--- src/rtl/spi_master_ctrl_if.sv ---
// Request/response and SPI pin bundle between the SPI frame master and its user/slave side.
interface spi_master_ctrl_if #(
  parameter int ADDR_SIZE = 8
);
  logic                 req_valid;
  logic                 req_ready;
  logic [1:0]           req_cmd;
  logic [ADDR_SIZE-1:0] req_data;
  logic                 SS_n;
  logic                 MOSI;
  logic                 MISO;
  logic                 busy;
  logic                 done;
  logic                 rd_valid;
  logic [ADDR_SIZE-1:0] rd_data;
  logic                 seq_err;

  modport master (
    input  req_valid, req_cmd, req_data, MISO,
    output req_ready, SS_n, MOSI, busy, done, rd_valid, rd_data, seq_err
  );

  modport slave (
    output req_valid, req_cmd, req_data, MISO,
    input  req_ready, SS_n, MOSI, busy, done, rd_valid, rd_data, seq_err
  );
endinterface

--- src/rtl/spi_master_ctrl.sv ---
// Frame-level SPI master: serialises {cmd, byte} MSB-first after a select bit and,
// for read-data frames, captures an ADDR_SIZE-bit MISO response after RD_GAP cycles.
module spi_master_ctrl #(
  parameter int ADDR_SIZE = 8,
  parameter int RD_GAP    = 2
) (
  input  logic            clk,
  input  logic            rst,
  spi_master_ctrl_if.master bus
);

  localparam int PW = ADDR_SIZE + 2;

  typedef enum logic [2:0] {
    S_IDLE, S_START, S_SEL, S_SHIFT, S_GAP, S_RECV, S_END
  } state_t;

  state_t               r_state;
  logic [PW-1:0]        r_payload;
  logic [3:0]           r_bit_cnt;
  logic [3:0]           r_gap_cnt;
  logic [3:0]           r_rx_cnt;
  logic [ADDR_SIZE-2:0] r_rx_sr;
  logic                 r_ss_n;
  logic                 r_mosi;
  logic                 r_busy;
  logic                 r_done;
  logic                 r_rd_valid;
  logic [ADDR_SIZE-1:0] r_rd_data;
  logic                 r_seq_err;
  logic                 r_rd_addr_seen;

  logic w_accept;
  logic w_is_rd_data;
  logic w_is_rd_addr;

  assign bus.req_ready = (r_state == S_IDLE) && !rst;
  assign w_accept      = bus.req_valid && bus.req_ready;
  assign w_is_rd_data  = (r_payload[PW-1:PW-2] == 2'b11);
  assign w_is_rd_addr  = (r_payload[PW-1:PW-2] == 2'b10);

  assign bus.SS_n     = r_ss_n;
  assign bus.MOSI     = r_mosi;
  assign bus.busy     = r_busy;
  assign bus.done     = r_done;
  assign bus.rd_valid = r_rd_valid;
  assign bus.rd_data  = r_rd_data;
  assign bus.seq_err  = r_seq_err;

  always_ff @(posedge clk or posedge rst) begin
    if (rst) begin
      r_state        <= S_IDLE;
      r_payload      <= '0;
      r_bit_cnt      <= '0;
      r_gap_cnt      <= '0;
      r_rx_cnt       <= '0;
      r_rx_sr        <= '0;
      r_ss_n         <= 1'b1;
      r_mosi         <= 1'b0;
      r_busy         <= 1'b0;
      r_done         <= 1'b0;
      r_rd_valid     <= 1'b0;
      r_rd_data      <= '0;
      r_seq_err      <= 1'b0;
      r_rd_addr_seen <= 1'b0;
    end else begin
      r_done     <= 1'b0;
      r_rd_valid <= 1'b0;
      r_seq_err  <= 1'b0;
      case (r_state)
        S_IDLE: begin
          if (w_accept) begin
            r_payload <= {bus.req_cmd, bus.req_data};
            r_state   <= S_START;
            r_ss_n    <= 1'b0;
            r_mosi    <= 1'b0;
            r_busy    <= 1'b1;
            r_seq_err <= (bus.req_cmd == 2'b11) && !r_rd_addr_seen;
          end
        end
        S_START: begin
          // Select bit is the read/write flag, i.e. the payload MSB.
          r_state <= S_SEL;
          r_mosi  <= r_payload[PW-1];
        end
        S_SEL: begin
          r_state   <= S_SHIFT;
          r_mosi    <= r_payload[PW-1];
          r_bit_cnt <= 4'(PW - 1);
        end
        S_SHIFT: begin
          if (r_bit_cnt == 4'd0) begin
            r_mosi <= 1'b0;
            if (w_is_rd_data) begin
              r_state   <= S_GAP;
              r_gap_cnt <= 4'(RD_GAP - 1);
            end else begin
              r_state <= S_END;
              r_ss_n  <= 1'b1;
              r_done  <= 1'b1;
              if (w_is_rd_addr) r_rd_addr_seen <= 1'b1;
            end
          end else begin
            r_mosi    <= r_payload[r_bit_cnt - 4'd1];
            r_bit_cnt <= r_bit_cnt - 4'd1;
          end
        end
        S_GAP: begin
          if (r_gap_cnt == 4'd0) begin
            r_state  <= S_RECV;
            r_rx_cnt <= 4'(ADDR_SIZE - 1);
          end else begin
            r_gap_cnt <= r_gap_cnt - 4'd1;
          end
        end
        S_RECV: begin
          r_rx_sr <= {r_rx_sr[ADDR_SIZE-3:0], bus.MISO};
          if (r_rx_cnt == 4'd0) begin
            r_state        <= S_END;
            r_rd_data      <= {r_rx_sr, bus.MISO};
            r_ss_n         <= 1'b1;
            r_done         <= 1'b1;
            r_rd_valid     <= 1'b1;
            r_rd_addr_seen <= 1'b0;
          end else begin
            r_rx_cnt <= r_rx_cnt - 4'd1;
          end
        end
        S_END: begin
          r_state <= S_IDLE;
          r_busy  <= 1'b0;
        end
        default: r_state <= S_IDLE;
      endcase
    end
  end

endmodule

--- src/flat_wrapper.sv ---
// flat-port wrapper written by rule: the top's interface ports become plain ports
module spi_master_ctrl_flat 
#(
  parameter int ADDR_SIZE = 8,
  parameter int RD_GAP    = 2
)
  (clk, rst, bus_req_valid, bus_req_cmd, bus_req_data, bus_MISO, bus_req_ready, bus_SS_n, bus_MOSI, bus_busy, bus_done, bus_rd_valid, bus_rd_data, bus_seq_err);
  spi_master_ctrl_if #(.ADDR_SIZE(ADDR_SIZE)) bus_i ();
  input  logic clk;
  input  logic rst;
  input wire logic [$bits(bus_i.req_valid)-1:0] bus_req_valid;
  input wire logic [$bits(bus_i.req_cmd)-1:0] bus_req_cmd;
  input wire logic [$bits(bus_i.req_data)-1:0] bus_req_data;
  input wire logic [$bits(bus_i.MISO)-1:0] bus_MISO;
  output wire logic [$bits(bus_i.req_ready)-1:0] bus_req_ready;
  output wire logic [$bits(bus_i.SS_n)-1:0] bus_SS_n;
  output wire logic [$bits(bus_i.MOSI)-1:0] bus_MOSI;
  output wire logic [$bits(bus_i.busy)-1:0] bus_busy;
  output wire logic [$bits(bus_i.done)-1:0] bus_done;
  output wire logic [$bits(bus_i.rd_valid)-1:0] bus_rd_valid;
  output wire logic [$bits(bus_i.rd_data)-1:0] bus_rd_data;
  output wire logic [$bits(bus_i.seq_err)-1:0] bus_seq_err;
  assign bus_i.req_valid = bus_req_valid;
  assign bus_i.req_cmd = bus_req_cmd;
  assign bus_i.req_data = bus_req_data;
  assign bus_i.MISO = bus_MISO;
  assign bus_req_ready = bus_i.req_ready;
  assign bus_SS_n = bus_i.SS_n;
  assign bus_MOSI = bus_i.MOSI;
  assign bus_busy = bus_i.busy;
  assign bus_done = bus_i.done;
  assign bus_rd_valid = bus_i.rd_valid;
  assign bus_rd_data = bus_i.rd_data;
  assign bus_seq_err = bus_i.seq_err;
  spi_master_ctrl #(.ADDR_SIZE(ADDR_SIZE), .RD_GAP(RD_GAP)) u_core (.clk(clk), .rst(rst), .bus(bus_i));
endmodule
--- config.mk ---
export PLATFORM = ihp-sg13g2
export DESIGN_NAME = spi_master_ctrl_flat
export DESIGN_NICKNAME = d
export VERILOG_FILES = /design/src/rtl/spi_master_ctrl_if.sv /design/src/rtl/spi_master_ctrl.sv /design/src/flat_wrapper.sv
export SDC_FILE = /design/constraint.sdc
export NUM_CORES = 1
export LEC_CHECK = 0
export BUFFER_PORTS_ARGS = -buffer_cell sg13g2_buf_2
export CELL_PAD_IN_SITES_DETAIL_PLACEMENT = 1
export CELL_PAD_IN_SITES_GLOBAL_PLACEMENT = 2
export CORE_MARGIN = 20
export CORE_UTILIZATION = 39
export DETAILED_ROUTE_END_ITERATION = 10
export PLACE_DENSITY_LB_ADDON = 0.1
export SETUP_SLACK_MARGIN = 0.3
export SYNTH_ARGS = -nofsm -noshare
export SYNTH_HDL_FRONTEND = slang
export SYNTH_SLANG_ARGS = --single-unit
export TNS_END_PERCENT = 20
--- constraint.sdc ---
create_clock -name clk -period 1.7 [get_ports clk]
set_input_delay 0 -clock clk [delete_from_list [all_inputs] [get_ports clk]]
set_output_delay 0 -clock clk [all_outputs]
set_load 0.01 [all_outputs]
## After elaboration in Yosys (flattened, before gate mapping)

Index checks and enable logic that the tools add are counted.

| word-level totals | value |
|---|---|
| output and inout port bits | 15 |
| logic and storage cells | 102 |
| bits in latches | 0 |
| RAM bits | 0 |
| input port bits | 14 |
| bits in read-only memories | 0 |
| memories kept | 0 |
| bits in registers | 47 |

| cells by class | value |
|---|---|
| shift operators | 0 |
| magnitude comparators | 1 |
| reductions and logical operators | 27 |
| multiply operators | 0 |
| bitwise operators | 0 |
| div/mod/pow operators | 0 |
| multiplexer cells | 38 |
| eq/ne operators | 19 |
| add/subtract/negate cells | 3 |

Operators with widths:

| operator | count |
|---|---|
| 4-bit 2-to-1 mux | 6 |
| 4-bit case mux with 2 select lines | 3 |
| 3-bit case mux with 6 select lines | 1 |
| 1-bit 2-to-1 mux | 17 |
| 4-bit zero test | 3 |
| 3-bit 2-to-1 mux | 4 |
| 2-bit by 1-bit inequality test with 1-bit output, second input constant | 6 |
| 4-bit by 1-bit subtractor with 4-bit output, second input constant | 3 |
| 2-bit AND reduction | 5 |
| 5-bit AND reduction | 2 |
| 2-bit nonzero test | 5 |
| 3-bit == test, second input constant | 3 |
| 2-bit inequality test, second input constant | 4 |
| 4-bit AND reduction | 2 |
| 2-bit == test, second input constant | 3 |
| 3-bit by 2-bit == test with 1-bit output, second input constant | 2 |
| 1-bit case mux with 2 select lines | 3 |
| 1-bit case mux with 3 select lines | 2 |
| 3-bit nonzero test | 2 |
| 4-bit by 5-bit less-than comparator with 1-bit output, second input constant | 1 |
| 1-bit binary-select mux with 4-bit select | 1 |
| 3-bit by 1-bit == test with 1-bit output, second input constant | 1 |
| 1-bit logical AND | 3 |
| 3-bit zero test | 1 |
| other kinds (4) | 5 |

## Logic depth before layout (Yosys ltp)

Gate-level depths: netlist (run 1).

| depth | value |
|---|---|
| word-level depth | 5 |
| depth in mapped cells | 6 |

## Least setup slack after synthesis (run 1)

Ideal clock, no wire load.

| timing path | value |
|---|---|
| path type | input port to flip-flop |
| from | input port rst |
| to | register u_core.r_mosi, in the netlist u_core.bus.MOSI |
| setup time | 0.122 ns |
| data arrival time | 1.104 ns |
| slack | 0.474 ns |
| stages on the path | 5 |
| cells stage by stage | inv_1 > nand2_1 > a21o_1 > a22oi_1 > o21ai_1 |

| between the ends | value |
|---|---|
| cells in the longest elaborated chain, start to end | 5 |

Ends and longest elaborated chain:

| item | RTL line | text |
|---|---|---|
| start, declared | flat_wrapper.sv:10 | `input logic rst;` |
| 1-bit zero test | spi_master_ctrl.sv:37 | `assign bus.req_ready = (r_state == S_IDLE) && !rst;` |
| 1-bit logical AND | spi_master_ctrl.sv:37 |  |
| 1-bit logical AND | spi_master_ctrl.sv:38 | `assign w_accept = bus.req_valid && bus.req_ready;` |
| 2-bit by 1-bit inequality test with 1-bit output (no source line) | -- |  |
| 2-bit AND reduction (no source line) | -- |  |
| end signal, assigned | spi_master_ctrl.sv:84 | `r_mosi <= r_payload[PW-1];` |
| end signal, assigned | spi_master_ctrl.sv:88 | `r_mosi <= r_payload[PW-1];` |
| end signal, assigned | spi_master_ctrl.sv:104 | `r_mosi <= r_payload[r_bit_cnt - 4'd1];` |
| end, declared | spi_master_ctrl.sv:25 | `logic r_mosi;` |

No other way between the ends.
A chain may end at the register's enable or synchronous reset.

## Worst setup path after layout (run 1)

| timing path | value |
|---|---|
| from | register u_core.r_state[2] |
| to | register u_core.r_gap_cnt[1] |

| between the ends | value |
|---|---|
| cells in the longest elaborated chain, start to end | 3 |
| elaborated cells between the ends (all ways) | 8 |

Ends and longest elaborated chain:

| item | RTL line | text |
|---|---|---|
| start, declared | spi_master_ctrl.sv:18 | `state_t r_state;` |
| start signal, assigned | spi_master_ctrl.sv:52 | `r_state <= S_IDLE;` |
| start signal, assigned | spi_master_ctrl.sv:74 | `r_state <= S_START;` |
| start signal, assigned | spi_master_ctrl.sv:83 | `r_state <= S_SEL;` |
| 3-bit by 2-bit == test with 1-bit output or 3-bit == test (tied branches) | spi_master_ctrl.sv:70 | `case (r_state)` |
| 2-bit by 1-bit inequality test with 1-bit output (no source line) (tied with other cells) | -- |  |
| 4-bit AND reduction (no source line) | -- |  |
| end signal, assigned | spi_master_ctrl.sv:96 | `r_gap_cnt <= 4'(RD_GAP - 1);` |
| end signal, assigned | spi_master_ctrl.sv:113 | `r_gap_cnt <= r_gap_cnt - 4'd1;` |
| end, declared | spi_master_ctrl.sv:21 | `logic [3:0] r_gap_cnt;` |

Parallel ways exist; a longest one is shown, timed or not.

==> impl_results.md, run 1 <==
* YS warnings at 1
* Max-fanout violation count at 0
* Max-cap viol count at 0
* Core Util, Final at 48.29%
* P&R area growth vs syn at 16.21%
* CTS Buf Count at 9
* Minimum clock period at 1.241 ns
* Largest net degree at the start of global routing at 9
* Overflow left after global routing at 0
* Initial Util at 41.55%
* Setup TNS at 0 ns
* Clock latency on the worst-skew pair at 0.22 ns
* N_diodes at 0
* Nets at 274
* Leakage power at 306.7 nW
* First-pass GRT wire length at 11690 um
* Synth area leaders: dfrbpq_1, mux2_1, o21ai_1
* Synth unique cells at 26
* Worst rel slew slack at 85.69%
* Int Power at 2.488 mW
* Vias per cell at 6.259
* Syn Inst Count at 199
* Post-CTS setup buffer count at 0
* Multi-input gate area at 1499 sq um
* Buffer depth of the longest clock path at 2
* Most common cell after layout, fill and taps aside: dfrbpq_1
* Required time worst endpoint at 1.80 ns
* Setup CP Type: register to register
* DRC at 0
* Initial DRT Pass Iterations at 4
* Clock skew at 0.003953 ns
* Chip Width at 140.5 um
* Highest-count cells in the layout ignoring fill and taps: dfrbpq_1, mux2_1, buf_2
* # rows at 25
* Post-synth top area share at 58.46%
* Initial antenna violation count at 0
* Status: finished clean
* Sequential Power Share at 63.3%
* Psw at 0.8097 mW
* Mapped Nets at 213
* Post-Syn Area per Cell at 19.79 sq um
* Antenna-violating nets left at 0
* Die height at 140.5 um
* HP Class: input port to register
* Share of layout cells above drive strength 1 at 16.60%
* Area leader, netlist: dfrbpq_1
* Setup violators final at 0
* FF+latch area at 2302 sq um
* Aggregate global-route resource usage at 5.279%
* CP Capture Type: register
* I/O Pins at 29
* Worst-path fanout max at 7
* Worst slew pin tran at 0.3589 ns
* Violation count after the first detailed-routing iteration at 75
* Clk sinks at 47
* Drt wl/cell at 27.78 um
* Core Area at 9480 sq um
* Drt total wl at 7195 um
* Dpl hpwl at 5522 um
* Gpl congestion at 0.4853
* Final period util at 73.00%
* Worst vdd ir at 9779 uV
* Comb power frac at 23.7%
* Vias at 1621
* Clock input transition at the sequential cells of the worst setup and hold paths at 0.05 ns
* Vias in the first global route at 1830
* Sw Share at 24.55%
* H-tree lvl count at 3
* CTS tree: built
* Arr. time, crit path at 1.34 ns
* Clock power frac at 13.0%
* Port Buf Inserts at 28
* Power Dens Cells at 720.4 nW/um^2
* Sequential area share after synthesis at 58.46%
* Synthesis-stage register bit count at 47
* Root Buffer: buf_4
* Max Slew Vio Count at 0
* Die footprint at 19740 sq um
* Startpoint Class: register
* Routed wire length on Metal4 at 90 um
* Synth Cell Area at 3939 sq um
* Number of fillers in the final layout at 636
* F_max at 0.8058 GHz
* Final hold violations at 0
* Reg2reg setup slack at 0.46 ns
* Tap cells at 0
* DRT Metal2 WL at 4036 um
* Routed wl Metal3 at 3067 um
* RSZ-0062 raised after global routing: no
synth_stat cells:
| cell | n |
|---|---|
| a21o_1 | 2 |
| a21oi_1 | 10 |
| a221oi_1 | 1 |
| a22oi_1 | 5 |
| and2_1 | 2 |
| and4_1 | 1 |
| buf_1 | 3 |
| buf_2 | 4 |
| buf_8 | 1 |
| dfrbpq_1 | 47 |
| inv_1 | 11 |
| mux2_1 | 28 |
| nand2_1 | 14 |
| nand2_2 | 1 |
| nand2b_1 | 7 |
| nand3_1 | 5 |
| nand3b_1 | 1 |
| nand4_1 | 4 |
| nor2_1 | 13 |
| nor2b_1 | 7 |
| nor2b_2 | 1 |
| nor3_1 | 2 |
| nor4_1 | 1 |
| nor4_2 | 3 |
| o21ai_1 | 21 |
| or2_1 | 4 |
worst paths after layout:
| path | from | endpoint | depth (start not counted) |
|---|---|---|---|
| min in group asynchronous | rst | u_core.r_rx_sr[6] | 2 |
| max in group asynchronous | rst | u_core.r_payload[6] | 4 |
| hold / removal | bus_req_valid | u_core.bus.seq_err | 3 |
| setup / recovery | u_core.r_state[2] | u_core.r_gap_cnt[1] | 6 |
| setup reg to reg | u_core.r_state[2] | u_core.r_gap_cnt[1] | 6 |
| hold reg to reg | u_core.r_rd_addr_seen | u_core.bus.seq_err | 1 |
flip-flops by register name, indices dropped and copies added, names as in the netlist:
register,flops
u_core.r_gap_cnt,4
u_core.r_rx_cnt,4
u_core.r_payload,10
u_core.bus.seq_err,1
u_core.bus.rd_valid,1
u_core.r_rd_addr_seen,1
u_core.r_bit_cnt,4
u_core.bus.SS_n,1
u_core.bus.rd_data,8
u_core.bus.MOSI,1
u_core.r_state,3
u_core.r_rx_sr,7
u_core.bus.done,1
u_core.bus.busy,1
what timing repair did:
| item | in CTS | in global routing |
|---|---|---|
| setup endpoints to repair | 0 | 1 |
| resized for setup | 0 | 1 |
| endpoints found under the hold margin | 13 | 0 |
| hold buffers | 12 | 0 |
critical path, cell delays in order (launching register included):
cell,delay [ns]
dfrbpq_1,0.26
buf_1,0.17
buf_1,0.18
and2_1,0.15
a22oi_1,0.15
o21ai_1,0.14
o21ai_1,0.06
logic make-up (layout without fill, tap and decap cells):
kind of cell / count (synthesis) / after routing / synth area share (%)
DFF: 47 / 47 / 58.46
muxes: 28 / 28 / 12.90
buffers and inverters: 19 / 79 / 3.593
and+or+nand+nor: 66 / 66 / 15.52
AOI/OAI and AO/OA: 39 / 39 / 9.530
power groups by stage:
stage	combinational [mW]	sequential [mW]	clock [mW]
final	0.783	2.09	0.428
after global placement	0.742	2.10	0
after global routing	0.877	2.12	0.489
after floorplan	0.576	2.06	0
after detailed placement	0.762	2.11	0
after CTS	0.790	2.09	0.453
through the flow:
step                cell area (sq um)  instances  hold WS, ns  setup WS (ns)  power, mW
global route                     4578        259     0.008174         0.3623      3.481
detailed placement               4242        237       0.1809         0.4117      2.869
global placement                 4242        237       0.1750         0.4642      2.839
finish                           4578        259      0.01621         0.4589      3.298
floorplan                        3939        199      0.03280         0.4738      2.632
CTS                              4574        259     0.008120         0.3910      3.331
per-layer routing:
layer / up-vias / part of all wire [%] / track usage (%)
Metal5: - / 0 / 0
Metal4: 0 / 1.3 / 0
Metal3: 15 / 43 / 7.732
Metal2: 754 / 56 / 14.21
Metal1: 852 / - / -
final cells by class:
| type | instances | share of cell area [%] |
|---|---|---|
| flip-flops and latches | 47 | 50.30 |
| clock buffers | 9 | 2.854 |
| clock inverters | 1 | 0.1189 |
| inverters | 11 | 1.308 |
| multi-input cells | 133 | 32.74 |
| repair buffers | 58 | 12.68 |
Power figures use the tool's default switching activity.
==> inputs of run 2 (changes only) <==
- ABC_AREA: not set -> 1
- CORE_UTILIZATION: 39 -> 34
- clock period: 1.7 -> 1.1 ns (I/O delays scaled with it)
==> run 2 against run 1 <==
- synthesized cell count is 28% higher
- synthesized area is 0.92% higher
- global-route usage is 0.22 points lower
- design area is 15% higher
- largest power group unchanged
- first-iteration DRC count is 1.3% lower
- via count is 18% higher
- clock power is 81% higher
- worst hold slack better by 0.048 ns
==> impl_results.md, run 2 <==
* Status: finished clean
* Worst-path fanout max at 7
* Vias in the first global route at 2116
* Vias per cell at 5.285
* Worst slew pin tran at 0.2471 ns
* RSZ-0062 raised after global routing: yes
* Initial DRT Pass Iterations at 4
* Core Area at 10970 sq um
* Placed cells at 316
* P&R area growth vs syn at 32.18%
* Initial Util at 36.23%
* Worst rel slew slack at 90.15%
* Share of layout cells above drive strength 1 at 27.70%
* Drt total wl at 7870 um
* Design Area, Final at 5255 sq um
* Synth Cell Area at 3975 sq um
* Finished Layout Cells at 361
* Worst stage delay on the critical path at 0.22 ns
* Synth area leaders: dfrbpq_1, nand2_1, o21ai_1
* Dpl hpwl at 5853 um
* HP Class: input port to async pin
* Largest net degree at the start of global routing at 9
* CTS tree: built
* Worst-case reg-to-reg path depth at 7
* Setup TNS at 0 ns
* CP bufs+invs at 1
* DP Area at 4547 sq um
* Max Slew Vio Count at 0
* Setup violators final at 0
* FF+latch area at 2315 sq um
* Synthesis-stage register bit count at 47
* Number of fillers in the final layout at 783
* Minimum clock period at 1.029 ns
* Clock input transition at the sequential cells of the worst setup and hold paths at 0.06 ns
* Tap cells at 0
* Clk sinks at 47
* Buffer depth of the longest clock path at 2
* Overflow left after global routing at 0
* Aggregate global-route resource usage at 5.060%
* Die height at 148.1 um
* Synth unique cells at 23
* Power Dens Cells at 1254 nW/um^2
* Most common cell after layout, fill and taps aside: nand2_1
* Vias at 1908
* Crit path cell chain: nand2_1, nor2_2, nand3_1, a21oi_2, buf_8, nand2b_1, nand2_1
* Root Buffer: buf_4
* Startpoint Class: register
* DRC at 0
* Max reg flops at 10
* Top_reg_cell synth: dfrbpq_1
* Setup CP Type: register to register
* Final hold violations at 0
* F_max at 0.9715 GHz
* # rows at 27
* Crit path launch: u_core.r_state[1]
* Most common cell in the netlist: nand2_1
* Core Util, Final at 47.88%
* H-tree lvl count at 3
* Post-Syn Area per Cell at 15.65 sq um
* R2R Path End: u_core.r_gap_cnt[0]
* Arr. time, crit path at 1.15 ns
* Worst reg2reg path startpoint: u_core.r_state[1]
* Leakage power at 351.8 nW
* PnR worst setup slack at 0.07071 ns
* Chip Width at 148.1 um
* Violation count after the first detailed-routing iteration at 74
* Gpl congestion at 0.4689
* Post-synth top area share at 57.92%
* Sequential area share after synthesis at 57.92%
* Antenna-violating nets left at 0
* Die footprint at 21940 sq um
* First-pass GRT wire length at 12460 um
* Port Buf Inserts at 28
* YS warnings at 1
* N_diodes at 0
* Largest Register: u_core.r_payload
* Required time worst endpoint at 1.22 ns
* Highest-count cells in the layout ignoring fill and taps: nand2_1, buf_1, dfrbpq_1
* Multi-input gate area at 1501 sq um
* Clock latency on the worst-skew pair at 0.24 ns
* Nets at 370
* CP Capture Type: register
* Area leader, netlist: dfrbpq_1
* CTS Buf Count at 9
* Max-fanout violation count at 0
* Worst vdd ir at 8479 uV
* Max stage delay cell, worst path: dfrbpq_2
* I/O Pins at 29
* Worst slack, placed at -0.03661 ns
* Reg2reg setup slack at 0.07 ns
* Synth cell count leaders: nand2_1, dfrbpq_1, inv_1
* Drt wl/cell at 21.80 um
* Max-cap viol count at 0
* Initial antenna violation count at 0
* CP dominant cell by count: nand2_1
* Clock skew at 0.01117 ns
* Mapped Nets at 268
* Syn Inst Count at 254
* Cell family with most CP delay: simple AND/OR/NAND/NOR gates
* Final period util at 93.57%
## run 2: cell count changes in the layout (fill, tap and decap cells not counted), moves of 10 or more
cell,delta
buf_1,+26
buf_2,+11
mux2_1,-22
nor2_2,+11
inv_1,+20
inv_2,+10
nand2_1,+37
## run 2: final cells by class
type	instances	area share [%]
inverters	41	4.593
clock inverters	1	0.1036
clock buffers	15	3.315
flip-flops and latches	47	44.06
multi-input cells	162	28.56
repair buffers	95	19.37
## run 2: how the worst max path moves through the flow
stage / to / slack, ns / cells past startpoint
final: u_core.r_gap_cnt[0] / 0.07 / 7
after detailed placement: u_core.r_gap_cnt[0] / -0.04 / 6
after global routing: u_core.r_gap_cnt[2] / 0.01 / 7
after floorplan: u_core.r_state[1] / 0.07 / 9
after global placement: u_core.r_rx_cnt[2] / 0.02 / 8
after CTS: u_core.r_payload[3] / 0.1 / 8
## run 2: logic make-up after synthesis
group	synth area share (%)
buffers and inverters	6.390
XOR/XNOR	0.3651
multiplexers	2.739
AO/OA/AOI/OAI	11.23
flip-flops	57.92
AND/OR/NAND/NOR	21.36
## run 2: per-layer routing
metal   share of wire [%]  up-vias  GRT usage [%]  routed length, um
Metal4                  0        0              0                  0
Metal1                  -     1049              -                  -
Metal2                 58      859          12.75               4532
Metal5                  0        -              0                  0
Metal3                 42        0          8.058               3338
## run 2: metrics by stage
step	hold WS [ns]	total power [mW]
final	0.06442	6.591
after global routing	0.06119	7.013
after CTS	0.06724	6.502
after detailed placement	0.1692	5.512
after global placement	0.1652	5.475
after floorplan	0.03763	4.761
## run 2: power breakdown
| part | switching (mW) | internal [mW] |
|---|---|---|
| clock network | 0.410 | 0.365 |
| registers | 0.242 | 3.33 |
| logic | 1.24 | 1.00 |
## run 2: what timing repair did
item | CTS | global route
gates resized for setup | 25 | 21
hold buffers | 11 | 0
setup endpoints to repair | 47 | 48
endpoints found under the hold margin | 13 | 0
pin swaps | 8 | 7
setup buffers | 14 | 4
==> inputs of run 3 (changes only) <==
- CELL_PAD_IN_SITES_DETAIL_PLACEMENT: 1 -> not set
- CELL_PAD_IN_SITES_GLOBAL_PLACEMENT: 2 -> not set
- CORE_UTILIZATION: 34 -> 39
- PLACE_DENSITY_LB_ADDON: 0.1 -> not set
==> run 3 against run 2 <==
- combinational power up 3%
- core utilization up 6.5 points
- clock-buffer cell count unchanged
- cell count up 1.7%
- critical path type unchanged
==> impl_results.md, run 3 (synthesis results as in run 2) <==
* Power Dens Cells at 1234 nW/um^2
* Core Area at 9907 sq um
* Leakage power at 319.7 nW
* Setup violators final at 0
* Clk sinks at 47
* Antenna-violating nets left at 0
* Nets at 376
* Arr. time, crit path at 1.20 ns
* Clock skew at 0.006576 ns
* First-pass GRT wire length at 11430 um
* Design Area, Final at 5392 sq um
* Sw Share at 28.62%
* DP Area at 4483 sq um
* Required time worst endpoint at 1.21 ns
* HP Class: input port to async pin
* Psw at 1.904 mW
* Max-fanout violation count at 0
* Int Power at 4.750 mW
* RSZ-0062 raised after global routing: yes
* Vias in the first global route at 2036
* Placed cells at 311
* Largest net degree at the start of global routing at 9
* Crit path cell chain: nand2_1, nor2_2, nand3_1, a21oi_2, nand2b_1, nand2_1
* Most common cell after layout, fill and taps aside: nand2_1
* Comb power frac at 34.6%
* Drt total wl at 7507 um
* Initial DRT Pass Iterations at 4
* CP bufs+invs at 0
* Share of layout cells above drive strength 1 at 29.43%
* DRC at 0
* P&R area growth vs syn at 35.65%
* Final period util at 99.10%
* Max Slew Vio Count at 0
* FF+latch area at 2315 sq um
* Initial Util at 40.13%
* Root Buffer: buf_4
* I/O Pins at 29
* Overflow left after global routing at 0
* Drt wl/cell at 20.46 um
* Status: finished clean
* Die footprint at 19870 sq um
* Critical path depth in cells at 6
* Worst-case reg-to-reg path depth at 6
* Number of fillers in the final layout at 542
* Dpl hpwl at 5121 um
* Setup TNS at 0 ns
* Setup CP Type: register to register
* Minimum clock period at 1.090 ns
* Max-cap viol count at 0
* Sequential Power Share at 54.1%
* Violation count after the first detailed-routing iteration at 99
* Vias per cell at 5.447
* Largest Register: u_core.r_payload
* Worst-path fanout max at 7
* Worst rel slew slack at 90.90%
* Chip Width at 141.0 um
* Port Buf Inserts at 28
* Max reg flops at 10
* Final hold violations at 0
* Vias at 1999
* Finished Layout Cells at 367
* Max stage delay cell, worst path: a21oi_2
* Core Util, Final at 54.43%
* Tap cells at 0
* Cell family with most CP delay: simple AND/OR/NAND/NOR gates
* H-tree lvl count at 3
* Aggregate global-route resource usage at 5.076%
* Worst stage delay on the critical path at 0.22 ns
* CP dominant cell by count: nand2_1
* Power Total at 6.654 mW
* Reg2reg setup slack at 0.01 ns
* Initial antenna violation count at 0
* F_max at 0.9174 GHz
* Highest-count cells in the layout ignoring fill and taps: nand2_1, buf_1, buf_2, dfrbpq_1, inv_1
* Clock input transition at the sequential cells of the worst setup and hold paths at 0.05 ns
* CP Capture Type: register
* Buffer depth of the longest clock path at 2
* Clock power frac at 11.2%
* # rows at 26
* Gpl congestion at 0.4832
* Die height at 141.0 um
* Worst slew pin tran at 0.2282 ns
* Clock latency on the worst-skew pair at 0.23 ns
* N_diodes at 0
* Multi-input gate area at 1539 sq um
* CTS tree: built
* Worst vdd ir at 10750 uV
* CTS Buf Count at 9
* Startpoint Class: register
[run 3: path summary, 6_finish.rpt]
| path | endpoint | from |
|---|---|---|
| max | u_core.r_gap_cnt[0] | u_core.r_state[0] |
| min | u_core.r_gap_cnt[1] | rst |
| max reg2reg | u_core.r_gap_cnt[0] | u_core.r_state[0] |
| min reg2reg | u_core.bus.seq_err | u_core.r_rd_addr_seen |
| max in group asynchronous | u_core.bus.rd_data[7] | rst |
| min in group clk | u_core.r_payload[9] | rst |
[run 3: area by class of cell]
class,count,share of cell area [%]
flip-flops and latches,47,42.93
multi-input cells,162,28.53
clock buffers,15,3.230
repair buffers,101,20.73
clock inverters,1,0.1009
inverters,41,4.475
[run 3: layer usage]
| metal | up-vias | wire length (um) | global-route usage [%] | part of all wire [%] |
|---|---|---|---|---|
| Metal1 | 1063 | - | - | - |
| Metal2 | 900 | 4045 | 12.30 | 54 |
| Metal3 | 34 | 3273 | 8.465 | 44 |
| Metal4 | 2 | 176 | 0 | 2.3 |
| Metal5 | - | 12 | 0 | 0.16 |
[run 3: power groups by stage]
stage	sequential, mW	combinational, mW	clock, mW
after floorplan	3.59	1.17	0
after global placement	3.59	1.76	0
after detailed placement	3.61	1.78	0
after CTS	3.58	2.00	0.777
after global routing	3.65	2.55	0.845
final	3.60	2.30	0.747
[run 3: repair_timing]
item                       CTS  global route
hold buffers                11             0
gates resized for setup     19            45
setup buffers               19            10
hold endpoints to repair    13             0
pin swaps                   10            23
setup endpoints to repair   48            48
cloned                       0             0
[run 3: per-stage QoR]
stage / hold slack, ns / setup WS [ns]
global route: 0.03867 / -0.07019
CTS: 0.03593 / 0.06415
detailed placement: 0.1685 / -0.0005438
global placement: 0.1628 / 0.01295
floorplan: 0.03763 / 0.07042
finish: 0.04688 / 0.009951
[run 3: worst reg2reg max path: stages, from the launching register on]
cell and delay, ns:
dfrbpq_2 0.20, nand2_1 0.09, nor2_2 0.12, nand3_1 0.18, a21oi_2 0.22, nand2b_1 0.12, nand2_1 0.04
